`config.mk`:
```
export PLATFORM = asap7
export DESIGN_NAME = exu_lsu_dmem
export DESIGN_NICKNAME = d
export VERILOG_FILES = /design/src/rtl/exu_lsu_pkg.sv /design/src/rtl/exu_lsu_load_align.sv /design/src/rtl/exu_lsu_dmem.sv
export SDC_FILE = /design/constraint.sdc
export NUM_CORES = 1
export LEC_CHECK = 0
export ABC_CLOCK_PERIOD_IN_PS = 296
export CORE_ASPECT_RATIO = 2
export CORE_UTILIZATION = 50
export CORNER = BC
export CTS_BUF_LIST = BUFx4_ASAP7_75t_R BUFx8_ASAP7_75t_R
export DETAILED_ROUTE_END_ITERATION = 10
export DONT_BUFFER_PORTS = 1
export PLACE_DENSITY = 0.68
export SYNTH_ARGS = -nofsm -noshare
export SYNTH_HDL_FRONTEND = slang
export SYNTH_SLANG_ARGS = --single-unit
```
`constraint.sdc`:
```
# times in ps, capacitances in fF
create_clock -name clk -period 296 [get_ports clk]
set_clock_uncertainty 20 [all_clocks]
set_input_delay 0 -clock clk [delete_from_list [all_inputs] [get_ports clk]]
set_output_delay 0 -clock clk [all_outputs]
set_load 2 [all_outputs]
```
`src/rtl/exu_lsu_pkg.sv`:
```
// Shared definitions for the execute-stage load/store data-memory responder:
// access-size encodings, FSM state encoding, byte-lane mask constants and an
// alignment helper used when EXU_LSU_MISALIGN_TRAP_EN is defined.
package exu_lsu_pkg;

  // Access size as issued by the execute stage; 2'b11 is handled as a word.
  localparam logic [1:0] LSU_SZ_B = 2'b00;
  localparam logic [1:0] LSU_SZ_H = 2'b01;
  localparam logic [1:0] LSU_SZ_W = 2'b10;

  // Byte-lane masks before shifting into position.
  localparam logic [3:0] LSU_MASK_NONE = 4'b0000;
  localparam logic [3:0] LSU_MASK_B    = 4'b0001;
  localparam logic [3:0] LSU_MASK_H    = 4'b0011;
  localparam logic [3:0] LSU_MASK_W    = 4'b1111;

  typedef enum logic [1:0] {
    ST_IDLE   = 2'd0,
    ST_ACCESS = 2'd1,
    ST_WAIT   = 2'd2,
    ST_RESP   = 2'd3
  } lsu_state_e;

  // A halfword must sit on an even address, a word on a multiple of four.
  function automatic logic lsu_misaligned(input logic [1:0] size,
                                          input logic [1:0] addr_lo);
    logic mis;
    case (size)
      LSU_SZ_B: mis = 1'b0;
      LSU_SZ_H: mis = addr_lo[0];
      default:  mis = |addr_lo;
    endcase
    return mis;
  endfunction

endpackage

```
`src/rtl/exu_lsu_load_align.sv`:
```
// Combinational load-data alignment: picks the addressed byte or halfword out
// of a 32-bit memory word and sign- or zero-extends it. Word accesses pass
// through untouched. Kept standalone so the fetch path can share it.
module exu_lsu_load_align
  import exu_lsu_pkg::*;
(
  input  logic [31:0] rdata_i,
  input  logic [1:0]  addr_i,
  input  logic [1:0]  size_i,
  input  logic        unsigned_i,
  output logic [31:0] result_o
);

  logic [7:0]  byte_v;
  logic [15:0] half_v;

  // Lane select and extension; halfwords use only addr_i[1].
  // NOTE: every output of a combinational block gets a default first so no
  // path leaves it unassigned, which would otherwise infer a latch.
  always_comb begin
    byte_v   = rdata_i[7:0];
    half_v   = rdata_i[15:0];
    result_o = rdata_i;
    case (addr_i)
      2'd0:    byte_v = rdata_i[7:0];
      2'd1:    byte_v = rdata_i[15:8];
      2'd2:    byte_v = rdata_i[23:16];
      default: byte_v = rdata_i[31:24];
    endcase
    if (addr_i[1]) half_v = rdata_i[31:16];
    case (size_i)
      LSU_SZ_B: result_o = {{24{byte_v[7] & ~unsigned_i}}, byte_v};
      LSU_SZ_H: result_o = {{16{half_v[15] & ~unsigned_i}}, half_v};
      default:  result_o = rdata_i;
    endcase
  end

endmodule

```
`src/rtl/exu_lsu_dmem.sv`:
```
// Memory-side responder for execute-stage loads and stores. Takes one request
// at a time, drives a synchronous single-port SRAM with byte-lane write masks,
// and returns extended load data with its destination register.
// Optional macro EXU_LSU_MISALIGN_TRAP_EN: misaligned requests are dropped in
// IDLE and flagged with a one-cycle o_misalign pulse instead of being accessed
// with their low address bits ignored.
module exu_lsu_dmem
  import exu_lsu_pkg::*;
#(
  parameter int RD_LAT  = 1,
  parameter int SRAM_AW = 12
) (
  input  logic               clk,
  input  logic               rst_n,
  input  logic               i_mem_wen,
  input  logic               i_mem_ren,
  input  logic [31:0]        i_mem_addr,
  input  logic [31:0]        i_mem_wdata,
  input  logic [1:0]         i_mem_size,
  input  logic               i_mem_unsigned,
  input  logic [4:0]         i_rd_addr,
  output logic               o_busy,
  output logic               o_rdata_vld,
  output logic [31:0]        o_rdata,
  output logic [4:0]         o_rd_addr,
  output logic               o_misalign,
  output logic               o_sram_cs,
  output logic               o_sram_we,
  output logic [SRAM_AW-1:0] o_sram_addr,
  output logic [3:0]         o_sram_wmask,
  output logic [31:0]        o_sram_wdata,
  input  logic [31:0]        i_sram_rdata
);

  // Wait counter spans RD_LAT-1 for RD_LAT in 1..4.
  localparam int               CNT_W    = 2;
  localparam logic [CNT_W-1:0] CNT_INIT = CNT_W'(RD_LAT - 1);

  lsu_state_e         state_q, state_d;
  logic [CNT_W-1:0]   cnt_q, cnt_d;
  logic               busy_q;
  logic               rdata_vld_q;
  logic [31:0]        rdata_q;
  logic [4:0]         rd_addr_q;

  // Latched request.
  logic [SRAM_AW+1:0] addr_q;
  logic [1:0]         size_q;
  logic               uns_q;
  logic               store_q;
  logic [31:0]        wdata_q;
  logic [4:0]         req_rd_q;

  logic               req_vld;
  logic               req_take;
  logic [31:0]        load_res;
  logic [3:0]         lane_mask;
  logic [31:0]        lane_wdata;
  logic               unused_addr;

  assign req_vld     = i_mem_wen | i_mem_ren;
  assign unused_addr = ^i_mem_addr[31:SRAM_AW+2];

`ifdef EXU_LSU_MISALIGN_TRAP_EN
  logic req_misaligned;
  logic req_trap;
  logic misalign_q;

  assign req_misaligned = lsu_misaligned(i_mem_size, i_mem_addr[1:0]);
  assign req_take = (state_q == ST_IDLE) && req_vld && !req_misaligned;
  assign req_trap = (state_q == ST_IDLE) && req_vld && req_misaligned;

  // One-cycle misalignment pulse in the cycle after the rejected request.
  always_ff @(posedge clk or negedge rst_n) begin
    if (!rst_n) misalign_q <= 1'b0;
    else        misalign_q <= req_trap;
  end

  assign o_misalign = misalign_q;
`else
  assign req_take   = (state_q == ST_IDLE) && req_vld;
  assign o_misalign = 1'b0;
`endif

  // Next-state logic: store finishes after ACCESS, load waits RD_LAT cycles.
  always_comb begin
    state_d = state_q;
    cnt_d   = cnt_q;
    case (state_q)
      ST_IDLE: begin
        if (req_take) state_d = ST_ACCESS;
      end
      ST_ACCESS: begin
        if (store_q) begin
          state_d = ST_IDLE;
        end else begin
          cnt_d   = CNT_INIT;
          state_d = ST_WAIT;
        end
      end
      ST_WAIT: begin
        if (cnt_q == '0) state_d = ST_RESP;
        else             cnt_d   = cnt_q - 1'b1;
      end
      ST_RESP: state_d = ST_IDLE;
      default: state_d = ST_IDLE;
    endcase
  end

  // State, counter and the registered busy / result-valid flags.
  // NOTE: sequential state uses non-blocking assignments so every register
  // samples pre-edge values regardless of statement order.
  always_ff @(posedge clk or negedge rst_n) begin
    if (!rst_n) begin
      state_q     <= ST_IDLE;
      cnt_q       <= '0;
      busy_q      <= 1'b0;
      rdata_vld_q <= 1'b0;
    end else begin
      state_q     <= state_d;
      cnt_q       <= cnt_d;
      busy_q      <= (state_d != ST_IDLE);
      rdata_vld_q <= (state_d == ST_RESP);
    end
  end

  // Capture the request when it is accepted in IDLE; a store wins over ren.
  always_ff @(posedge clk or negedge rst_n) begin
    if (!rst_n) begin
      addr_q   <= '0;
      size_q   <= LSU_SZ_B;
      uns_q    <= 1'b0;
      store_q  <= 1'b0;
      wdata_q  <= '0;
      req_rd_q <= '0;
    end else if (req_take) begin
      addr_q   <= i_mem_addr[SRAM_AW+1:0];
      size_q   <= i_mem_size;
      uns_q    <= i_mem_unsigned;
      store_q  <= i_mem_wen;
      wdata_q  <= i_mem_wdata;
      req_rd_q <= i_rd_addr;
    end
  end

  exu_lsu_load_align u_load_align (
    .rdata_i    (i_sram_rdata),
    .addr_i     (addr_q[1:0]),
    .size_i     (size_q),
    .unsigned_i (uns_q),
    .result_o   (load_res)
  );

  // Register the aligned load result on the last WAIT cycle; holds otherwise.
  always_ff @(posedge clk or negedge rst_n) begin
    if (!rst_n) begin
      rdata_q   <= '0;
      rd_addr_q <= '0;
    end else if (state_q == ST_WAIT && cnt_q == '0) begin
      rdata_q   <= load_res;
      rd_addr_q <= req_rd_q;
    end
  end

  // Lane mask and replicated write data from the latched size and address.
  always_comb begin
    lane_mask  = LSU_MASK_W;
    lane_wdata = wdata_q;
    case (size_q)
      LSU_SZ_B: begin
        lane_mask  = LSU_MASK_B << addr_q[1:0];
        lane_wdata = {4{wdata_q[7:0]}};
      end
      LSU_SZ_H: begin
        lane_mask  = LSU_MASK_H << {addr_q[1], 1'b0};
        lane_wdata = {2{wdata_q[15:0]}};
      end
      default: begin
        lane_mask  = LSU_MASK_W;
        lane_wdata = wdata_q;
      end
    endcase
  end

  assign o_sram_cs    = (state_q == ST_ACCESS);
  assign o_sram_we    = o_sram_cs & store_q;
  assign o_sram_wmask = o_sram_we ? lane_mask : LSU_MASK_NONE;
  assign o_sram_addr  = addr_q[SRAM_AW+1:2];
  assign o_sram_wdata = lane_wdata;

  assign o_busy      = busy_q;
  assign o_rdata_vld = rdata_vld_q;
  assign o_rdata     = rdata_q;
  assign o_rd_addr   = rd_addr_q;

endmodule
```
# == Word-level counts from Yosys, hierarchy flattened ==
# Index checks and enable logic that the tools add are counted.
# word_totals
register_bits,98
output_inout_bits,90
wordCells,51
# op_classes
addsub,1
n_eq_ne,9
n_shift,2
n_mux,13
n_bitwise,5
n_reduce_logical,9
# op_table
cell,n
$pmux 32 s2,2
$pmux 8 s3,1
$mux 16,1
$mux 2,5
$eq 2x2->1 const B,4
$logic_not 2->1,4
$pmux 2 s4,1
$pmux 4 s2,1
$eq 2x1->1 const B,3
$mux 4,1
$ne 2x2->1 const B,2
$pmux 2 s2,1
$reduce_bool 2->1,2
$shl 1x2->4 const A,1
$shl 2x2->4 const A,1
$and 1x1->1,3
$reduce_and 3->1,1
$logic_and 1x1->1,2
$sub 2x1->2 const B,1
$not 1->1,1
$or 1x1->1,1

# == Longest topological paths before layout ==
# Gate-level depths: netlist of the first run.
# logic_depth
depth_word,5
ltp_mapped,7
ltp_nobuf,5

# == Cells and area by module ==
# From an unflattened synthesis of the first run, not the netlist that was laid out.
# hier_totals
cells_unflattened,633
hier_area_um2,82.902
# by_module_without_submodules
mod,n_inst,cells_each,area_per_inst_um2
exu_lsu_dmem,1,511,70.655
exu_lsu_load_align,1,122,12.247

# == Least setup slack after synthesis of the first run ==
# No wires, ideal clock.
# synth_path
path_type,flip-flop to flip-flop
from,register state_q[0]
to,register addr_q[12]
setup_time_ps,14.8
arrival_ps,165.6
required_ps,261.2
setup_slack_ps,95.7
path_stages_with_launch,7
path_buffers,3
cell_sequence,DFFASRHQNx1 -> OA211x2 -> BUFx2 -> BUFx3 -> BUFx3 -> NOR2x1 -> AO21x1
# synth_via
elab_chain_len,2
# synth_rtl
item,line,source
from (decl),exu_lsu_dmem.sv:39,"lsu_state_e state_q, state_d;"
from (signal assigned),exu_lsu_dmem.sv:120,state_q <= state_d;
$logic_not 2->1,exu_lsu_dmem.sv:81,assign req_take = (state_q == ST_IDLE) && req_vld;
$logic_and 1x1->1,exu_lsu_dmem.sv:81,
to (signal assigned),exu_lsu_dmem.sv:137,addr_q <= i_mem_addr[SRAM_AW+1:0];
to (decl),exu_lsu_dmem.sv:47,logic [SRAM_AW+1:0] addr_q;
# Every way passes these cells.
# A chain may end at the register's enable or synchronous reset.

# == Final worst setup path of the first run ==
# layout_path
from,register state_q[1]
to,register addr_q[5]
# Same word-level chain as after synthesis.

==> flow_metrics.tcl, run 1 <==
set metrics [dict create \
    drtPass1Iterations 4 \
    areaGrowthSynthToFinish_pct 38.8 \
    routedWlPerCell_um 2.03 \
    fmax_mhz 3450 \
    drt-m2-wl_um 666 \
    m4_length_um 269 \
    drv_cap 0 \
    rows 67 \
    yosys.area.top_type_share 0.442 \
    status "finished with violations" \
    syn_area_um2 84.1 \
    m3_length_um 1330 \
    setup_viol 0 \
    core_area_um2 165 \
    power_w 0.00392 \
    hp-class "primary input to flop" \
    max-vdd-ir-drop_v 0.00969 \
    ys.flop_type "DFFASRHQNx1" \
    yosys.area.top_type "DFFASRHQNx1" \
    critPathMaxFanout 23 \
    slew_headroom 0.416 \
    clk_pin_slew_worst_paths_ps 24 \
    diodes 0 \
    dpl.hpwl_um 1450 \
    yosysUniqueCellTypes 29 \
    worstHoldPathCells 3 \
    drtIter0Drc 158 \
    rsz0062_at_grt "no" \
    cts_tree "built" \
    hold_viol 56 \
    clk_latency_ps 51 \
    cp.required_ps 315 \
    total_leakage_power_nw 56.0 \
    synth.yosys.seq_area_share 0.442 \
    clock_path_buffers 2 \
    crit_path_start_kind "flop" \
    endpoint_kind "flop" \
    port_buffers 0 \
    ctsHtreeMaxLevel 3 \
    drc 0 \
    clock_sinks 98 \
    p_per_area_nw_per_um2 33600 \
    path_class "flop to flop" \
    ant_nets 0 \
    cts_setup_buffers 0 \
    top_layer "M5" \
    globalplace.congestion 0.576 \
    ys_seq_elements 98 \
    first_global_vias 6248 \
    reg2regPathDepth 7 \
    synthCells 631 \
    cts_buffers 9 \
    setup_slack_ps 5.77 \
    via_per_inst 6.41 \
    routed_wl_um 2410 \
    die_w_um 11.2 \
    grt_pass1_wl_um 3100 \
    avgSynthCellArea_um2 0.133 \
    violations "negative hold slack" \
    pre_cts_ws_ps 52.3 \
    cts-root-buf "BUFx4" \
    tightest_slew_ps 187 \
    drive_gt1_frac 0.481 \
    drv_slew 0 \
    arrival_ps 309 \
    ios 198 \
    whs_ps -47.2 \
    via_count 7625 \
    grt_remaining_overflow 0 \
    tns_ps 0 \
    dieArea_um2 227 \
    die_h_um 20.3 \
    fin_crit_ps 290 \
    yosys_warnings 1 \
    synth.area.top_cells "DFFASRHQNx1, AO21x1, NAND2x1" \
    min_period_over_period 0.980 \
    track_usage 0.108 \
    initial_core_util 0.510 \
    finalNetCount 1160 \
    grt_max_degree 98 \
    hold_buffers 166 \
    async_reset_ff_frac 1.00 \
]
[metal layers]
metal  global-route usage  up-vias
M1                      -     2821
M2                  0.186     4047
M3                  0.244      628
M4                 0.0416      129
M5                 0.0533        0
M6                      0        0
M7                      0        -
[where the power goes]
group	internal, W	switching (W)	total, W
clock network	0.000119	0.000176	0.000294
logic	0.00131	0.00121	0.00252
registers	0.000871	0.000232	0.00110
[final timing paths]
check,start,to,slack [ps]
setup / recovery,state_q[1],addr_q[5],6
hold / removal,i_rd_addr[1],req_rd_q[1],-47
setup reg to reg,state_q[1],addr_q[5],6
hold reg to reg,o_rdata[12],o_rdata[12],20
max in group asynchronous,rst_n,state_q[1],196
min in group asynchronous,rst_n,o_rdata[10],-4
[sequential cells by signal (all words and copies together), names as in the netlist]
register     cells
uns_q            1
store_q          1
o_busy           1
cnt_q            2
size_q           2
o_rd_addr        5
o_rdata_vld      1
o_rdata         32
state_q          2
req_rd_q         5
wdata_q         32
addr_q          14
[critical path, cell delays in order, from the launching register on]
cell and delay (ps):
DFFASRHQNx1 71, OA211x2 66, BUFx6f 36, NOR2x1 13, AO21x1 15, BUFx2 14, BUFx2 12, BUFx2 12
[through the flow]
step | hold WS (ps) | std cells | utilization | area, um2
final | -47.2 | 1190 | 0.707 | 117
after CTS | -53.8 | 989 | 0.618 | 102
after global routing | -48.5 | 1190 | 0.707 | 117
after detailed placement | -29.0 | 808 | 0.534 | 88.1
after floorplan | -36.9 | 728 | - | 88.4
after global placement | -29.1 | 808 | 0.534 | 88.1
[area by class of cell]
cell class                 count  area (um2)
fill                         749        48.3
multi-input combinational    382        37.7
clock inverter                 3       0.277
tie                           99        4.33
timing repair buffer         382        28.5
sequential                    98        37.1
clock buffer                  12        1.37
inverter                      80        3.54
tap                          134        3.91
[layout by cell type (no fill, tap or decap), types with 2 or more instances in the layout]
master / n
AND2x2: 14
AND3x1: 2
AND4x1: 10
AO21x1: 104
AO221x1: 18
AOI211x1: 8
AOI21x1: 2
AOI22x1: 9
BUFx2: 365
BUFx3: 11
BUFx4: 10
BUFx6f: 4
BUFx8: 4
DFFASRHQNx1: 98
INVx1: 77
INVx2: 3
INVx5: 2
NAND2x1: 56
NAND2x2: 2
NOR2x1: 54
OA211x2: 32
OA21x2: 30
OR2x2: 26
OR3x1: 3
OR4x1: 7
TIEHIx1: 98
[cells by family after synthesis]
family / share of synthesized area
other: 0.00104
AO/OA/AOI/OAI: 0.261
AND/OR/NAND/NOR: 0.186
buffers and inverters: 0.110
flip-flops: 0.442
[Yosys cell counts, drive strengths merged (7+ instances only)]
| cell type | count |
|---|---|
| AOI22 | 9 |
| AO21 | 105 |
| NOR2 | 54 |
| AND2 | 14 |
| AOI211 | 8 |
| AO221 | 18 |
| OA21 | 30 |
| NAND2 | 58 |
| DFFASRHQN | 98 |
| AND4 | 10 |
| OR2 | 26 |
| OR4 | 7 |
| BUF | 69 |
| OA211 | 32 |
| INV | 80 |
Power figures use the tool's default switching activity.
==> run 2, diff against run 1 <==
Settings changed: GPL_TIMING_DRIVEN set to 0.
==> run 2 against run 1 <==
The flow still finishes with violations (negative hold slack); sequential power hardly changed; critical path depth is 1 lower; fmax is 7.6% higher; core utilization is 3.7 points higher; first-iteration DRC count is 16% higher; clock-buffer cell count is 3 lower; global-route usage is 1.3 points higher; via count is 6.9% higher; combinational power is 11% higher; clock power is 4% lower.
==> flow_metrics.tcl, run 2 (same netlist as run 1, synthesis figures left out) <==
set metrics [dict create \
    ctsHtreeMaxLevel 3 \
    p_int_w 0.00243 \
    drv_cap 0 \
    clock_sinks 98 \
    layout_common_cells "BUFx2, AO21x1, DFFASRHQNx1, TIEHIx1, INVx1" \
    combPwrFrac 0.672 \
    slew_headroom 0.404 \
    drtIter0Drc 183 \
    hold_viol 58 \
    cts_buffers 9 \
    rows 67 \
    final_common_cell "BUFx2" \
    whs_ps -46.1 \
    drc 0 \
    clk_pin_slew_worst_paths_ps 23 \
    dpl.hpwl_um 1670 \
    fin_crit_ps 270 \
    setup_viol 0 \
    initial_core_util 0.510 \
    routedWlPerCell_um 2.10 \
    m4_length_um 328 \
    drive_gt1_frac 0.516 \
    r2r_start "state_q[0]" \
    port_buffers 0 \
    p_per_area_nw_per_um2 33800 \
    die_w_um 11.2 \
    grt_remaining_overflow 0 \
    holdCritStartpoint "i_sram_rdata[31]" \
    areaGrowthSynthToFinish_pct 46.1 \
    die_h_um 20.3 \
    cts_setup_buffers 0 \
    rsz0062_at_grt "no" \
    tightest_slew_ps 191 \
    via_per_inst 6.43 \
    crit_path_start_kind "flop" \
    crit_start "size_q[1]" \
    arrival_ps 250 \
    grt_max_degree 98 \
    max-vdd-ir-drop_v 0.00823 \
    clk_latency_ps 52 \
    ant_nets 0 \
    status "finished with violations" \
    path_class "flop to output pin" \
    critPathMaxFanout 10 \
    clock_path_buffers 2 \
    p_seq_frac 0.260 \
    violations "negative hold slack" \
    finalNetCount 1237 \
    m3_length_um 1490 \
    min_period_over_period 0.911 \
    drt-m2-wl_um 698 \
    power_switching_share 0.415 \
    globalplace.congestion 0.613 \
    cp.required_ps 276 \
    diodes 0 \
    cts-root-buf "BUFx4" \
    first_global_vias 6671 \
    drtPass1Iterations 4 \
    track_usage 0.121 \
    core_area_um2 165 \
    ios 198 \
    total_leakage_power_nw 59.9 \
    power_frac_clock 0.068 \
    tns_ps 0 \
    endpoint_kind "output pin" \
    nFillCells 748 \
    grt_pass1_wl_um 3410 \
    hp-class "primary input to flop" \
    drv_slew 0 \
    cts_tree "built" \
    fmax_mhz 3710 \
    p_sw_w 0.00173 \
    routed_wl_um 2670 \
    via_count 8154 \
    dieArea_um2 227 \
    hold_buffers 178 \
]
==> run 2: cell count changes in the layout (fill, tap and decap cells not counted) <==
cell | before | now
BUFx2 | 365 | 437
INVx3 | 1 | 4
BUFx4f | 0 | 1
CKINVDCx6p67 | 0 | 1
BUFx4 | 10 | 9
CKINVDCx5p33 | 0 | 1
INVx4 | 0 | 1
BUFx3 | 11 | 13
BUFx8 | 4 | 2
OR3x1 | 3 | 4
INVx5 | 2 | 0
OR3x2 | 1 | 0
BUFx6f | 4 | 6
==> run 2: path summary, 6_finish.rpt <==
kind	end	slack [ps]	cells past startpoint
setup / recovery	o_sram_wdata[21]	26	6
hold / removal	o_rdata[31]	-46	2
setup reg to reg	addr_q[6]	27	9
hold reg to reg	cnt_q[0]	24	1
max in group asynchronous	o_busy	197	6
min in group asynchronous	o_rdata[28]	-8	6
==> run 2: layer usage <==
metal / global-route usage / share of wire / vias to the layer above
M3: 0.289 / 0.56 / 778
M7: 0.00274 / 0.0022 / -
M5: 0.0508 / 0.053 / 4
M2: 0.197 / 0.26 / 4262
M1: - / - / 2976
M4: 0.0411 / 0.12 / 130
M6: 0.000574 / 0 / 4
==> run 2: power by group through the flow <==
stage                     clock network (W)  logic, W  registers [W]
after CTS                          0.000280   0.00232        0.00107
final                              0.000281   0.00279        0.00108
after global placement                    0   0.00194        0.00108
after global routing               0.000292   0.00288        0.00109
after floorplan                           0   0.00175        0.00106
after detailed placement                  0   0.00196        0.00108
==> run 2: final cells by class <==
cell class,instances,area [um2],area share
Multi-Input combinational cell,382,37.6,0.306
Sequential cell,98,37.1,0.302
Timing Repair Buffer,390,28.6,0.233
Buffer,69,5.70,0.0464
Tie cell,99,4.33,0.0352
Tap cell,134,3.91,0.0318
Inverter,80,3.54,0.0288
Clock inverter,7,1.05,0.00854
Clock buffer,9,0.919,0.00748
==> run 2: worst max-delay path: stages (launching register included) <==
cell	delay, ps
DFFASRHQNx1	62
INVx1	20
BUFx3	24
BUFx3	23
BUFx2	31
NAND2x1	12
OA21x2	20
==> run 2: per-stage QoR <==
step	power (W)	setup slack [ps]	instances	utilization	area (um2)
detailed placement	0.00304	78.3	862	0.559	92.3
global route	0.00427	19.0	1268	0.744	123
floorplan	0.00281	95.7	728	-	88.4
CTS	0.00367	30.2	1056	0.651	107
global placement	0.00302	78.4	862	0.559	92.3
finish	0.00415	26.4	1268	0.744	123
==> run 3, diff against run 2 <==
==> constraint.sdc (replaced) <==
# times in ps, capacitances in fF
create_clock -name clk -period 296 [get_ports clk]
set_clock_uncertainty 20 [all_clocks]
set_input_delay 74 -clock clk [delete_from_list [all_inputs] [get_ports clk]]
set_output_delay 74 -clock clk [all_outputs]
set_load 2 [all_outputs]
==> run 3 against run 2 <==
The flow now finishes without violations; combinational power shrank 27%; final cell count fell by 26%; routed wire length is 20% lower; clock-buffer cell count unchanged; global-route usage is 0.79 points lower; via count decreased by 23%; sequential cell count unchanged; sequential share of layout area increased by 7.3 points; critical path depth stayed put; fmax decreased by 6.7%; critical path type unchanged; largest power group unchanged; highest routed layer unchanged.
==> flow_metrics.tcl, run 3 (same netlist as run 1, synthesis figures left out) <==
set metrics [dict create \
    status "complete, no violations" \
    layout_common_cells "AO21x1, DFFASRHQNx1, TIEHIx1, BUFx2, INVx1" \
    pre_cts_ws_ps 14.0 \
    crit_path_top_delay_cell "DFFASRHQNx1" \
    cts_tree "built" \
    total_leakage_power_nw 45.5 \
    areaGrowthSynthToFinish_pct 17.7 \
    power_switching_share 0.439 \
    min_period_over_period 0.976 \
    slew_headroom 0.358 \
    fin_crit_ps 289 \
    combPwrFrac 0.603 \
    fmax_mhz 3460 \
    max-vdd-ir-drop_v 0.00884 \
    fin_cells 934 \
    setup_slack_ps 7.12 \
    crit_chain "BUFx6f -> INVx6 -> BUFx6f -> NAND2x1 -> OA211x2 -> AO21x1" \
    die_h_um 20.3 \
    holdPathEnd "wdata_q[8]" \
    track_usage 0.113 \
    diodes 0 \
    cp.required_ps 202 \
    ant_nets 0 \
    r2r-end "wdata_q[29]" \
    cp_top_family "compound AO/OA/AOI/OAI gates" \
    crit_path_start_kind "flop" \
    tightest_slew_ps 205 \
    final_common_cell "AO21x1" \
    hold_viol 0 \
    ctsHtreeMaxLevel 3 \
    via_per_inst 6.74 \
    path_buf_inv 3 \
    p_seq_frac 0.315 \
    initial_core_util 0.510 \
    port_buffers 0 \
    finalNetCount 903 \
    routedWlPerCell_um 2.28 \
    critPathMaxFanout 7 \
    worstHoldPathCells 1 \
    die_w_um 11.2 \
    arrival_ps 195 \
    rsz0062_at_grt "yes" \
    drive_gt1_frac 0.318 \
    place_inst 862 \
    endpoint_kind "output pin" \
    path_class "flop to output pin" \
    cts_buffers 9 \
    drtPass1Iterations 4 \
    reg2regPathDepth 6 \
    clock_sinks 98 \
    clk_latency_ps 51 \
    core_area_um2 165 \
    p_sw_w 0.00148 \
    crit_path_max_incr_delay_ps 45 \
    dieArea_um2 227 \
    power_frac_clock 0.082 \
    grt_pass1_wl_um 3140 \
    globalplace.congestion 0.613 \
    holdCritStartpoint "i_mem_wdata[8]" \
    r2r_start "state_q[0]" \
    p_per_area_nw_per_um2 34100 \
    ios 198 \
    drtIter0Drc 119 \
    rows 67 \
    drc 0 \
    grt_max_degree 99 \
    crit_top_cell "BUFx6f" \
    cts-root-buf "BUFx4" \
    grt_remaining_overflow 0 \
    reg2reg_slack_ps 74 \
    hp-class "primary input to flop" \
    p_int_w 0.00189 \
    clock_path_buffers 2 \
    routed_wl_um 2130 \
    fin_util 0.600 \
    via_count 6294 \
    first_global_vias 5875 \
    drv_slew 0 \
    power_w 0.00338 \
    clk_pin_slew_worst_paths_ps 23 \
    setup_viol 0 \
    drv_cap 0 \
    dpl.hpwl_um 1670 \
]
[run 3: stage by stage]
stage | cell area [um2] | setup TNS (ps) | hold WS [ps]
finish | 99.0 | 0 | 3.49
global route | 99.0 | -0.0816 | 0.0984
CTS | 95.3 | 0 | 0.0235
detailed placement | 92.3 | 0 | 19.1
global placement | 92.3 | 0 | 18.4
floorplan | 88.4 | 0 | 17.2
[run 3: final cells by class]
cell class,count,area [um2]
Tap cell,134,3.91
Clock buffer,9,0.919
Timing Repair Buffer,58,4.46
Multi-Input combinational cell,382,37.7
Fill cell,882,66.1
Tie cell,99,4.33
Inverter,80,3.63
Sequential cell,98,37.1
Clock inverter,7,1.05
Buffer,67,5.85
[run 3: timing repair]
item | CTS | global route
cloned | 0 | 0
pin swaps | 0 | 1
setup buffers | 2 | 3
endpoints found under the hold margin | 105 | 45
endpoints found under the setup margin | 25 | 23
hold buffers | 8 | 45
[run 3: per-layer routing]
metal / vias up / routed length (um) / part of all wire / GRT usage
M1: 2308 / - / - / -
M2: 3391 / 577 / 0.27 / 0.179
M3: 473 / 1160 / 0.54 / 0.255
M4: 112 / 232 / 0.11 / 0.0493
M5: 6 / 158 / 0.074 / 0.0633
M6: 4 / 0 / 0 / 0.000574
M7: - / 6 / 0.0028 / 0.00274
[run 3: worst max-delay path by stage]
stage	from	endpoint	slack [ps]	cells after the start
global route	size_q[0]	o_sram_wdata[24]	-0.08	6
floorplan	size_q[1]	o_sram_wdata[20]	32	6
CTS	size_q[0]	o_sram_wdata[26]	0.6	6
global placement	size_q[1]	o_sram_wdata[23]	15	6
finish	size_q[0]	o_sram_wdata[26]	7	6
detailed placement	size_q[1]	o_sram_wdata[23]	14	6
[run 3: power groups by stage]
stage                     Combinational, W  Clock [W]  Sequential [W]
after floorplan                    0.00175          0         0.00106
after global placement             0.00194          0         0.00108
after detailed placement           0.00196          0         0.00108
after CTS                          0.00201   0.000280         0.00106
after global routing               0.00212   0.000294         0.00108
final                              0.00204   0.000277         0.00106
[run 3: worst register-to-register path: stages, from the launching register on]
cell and delay (ps):
DFFASRHQNx1 58, OA211x2 37, BUFx2 18, BUFx3 22, BUFx3 26, NOR2x1 16
AO21x1 13
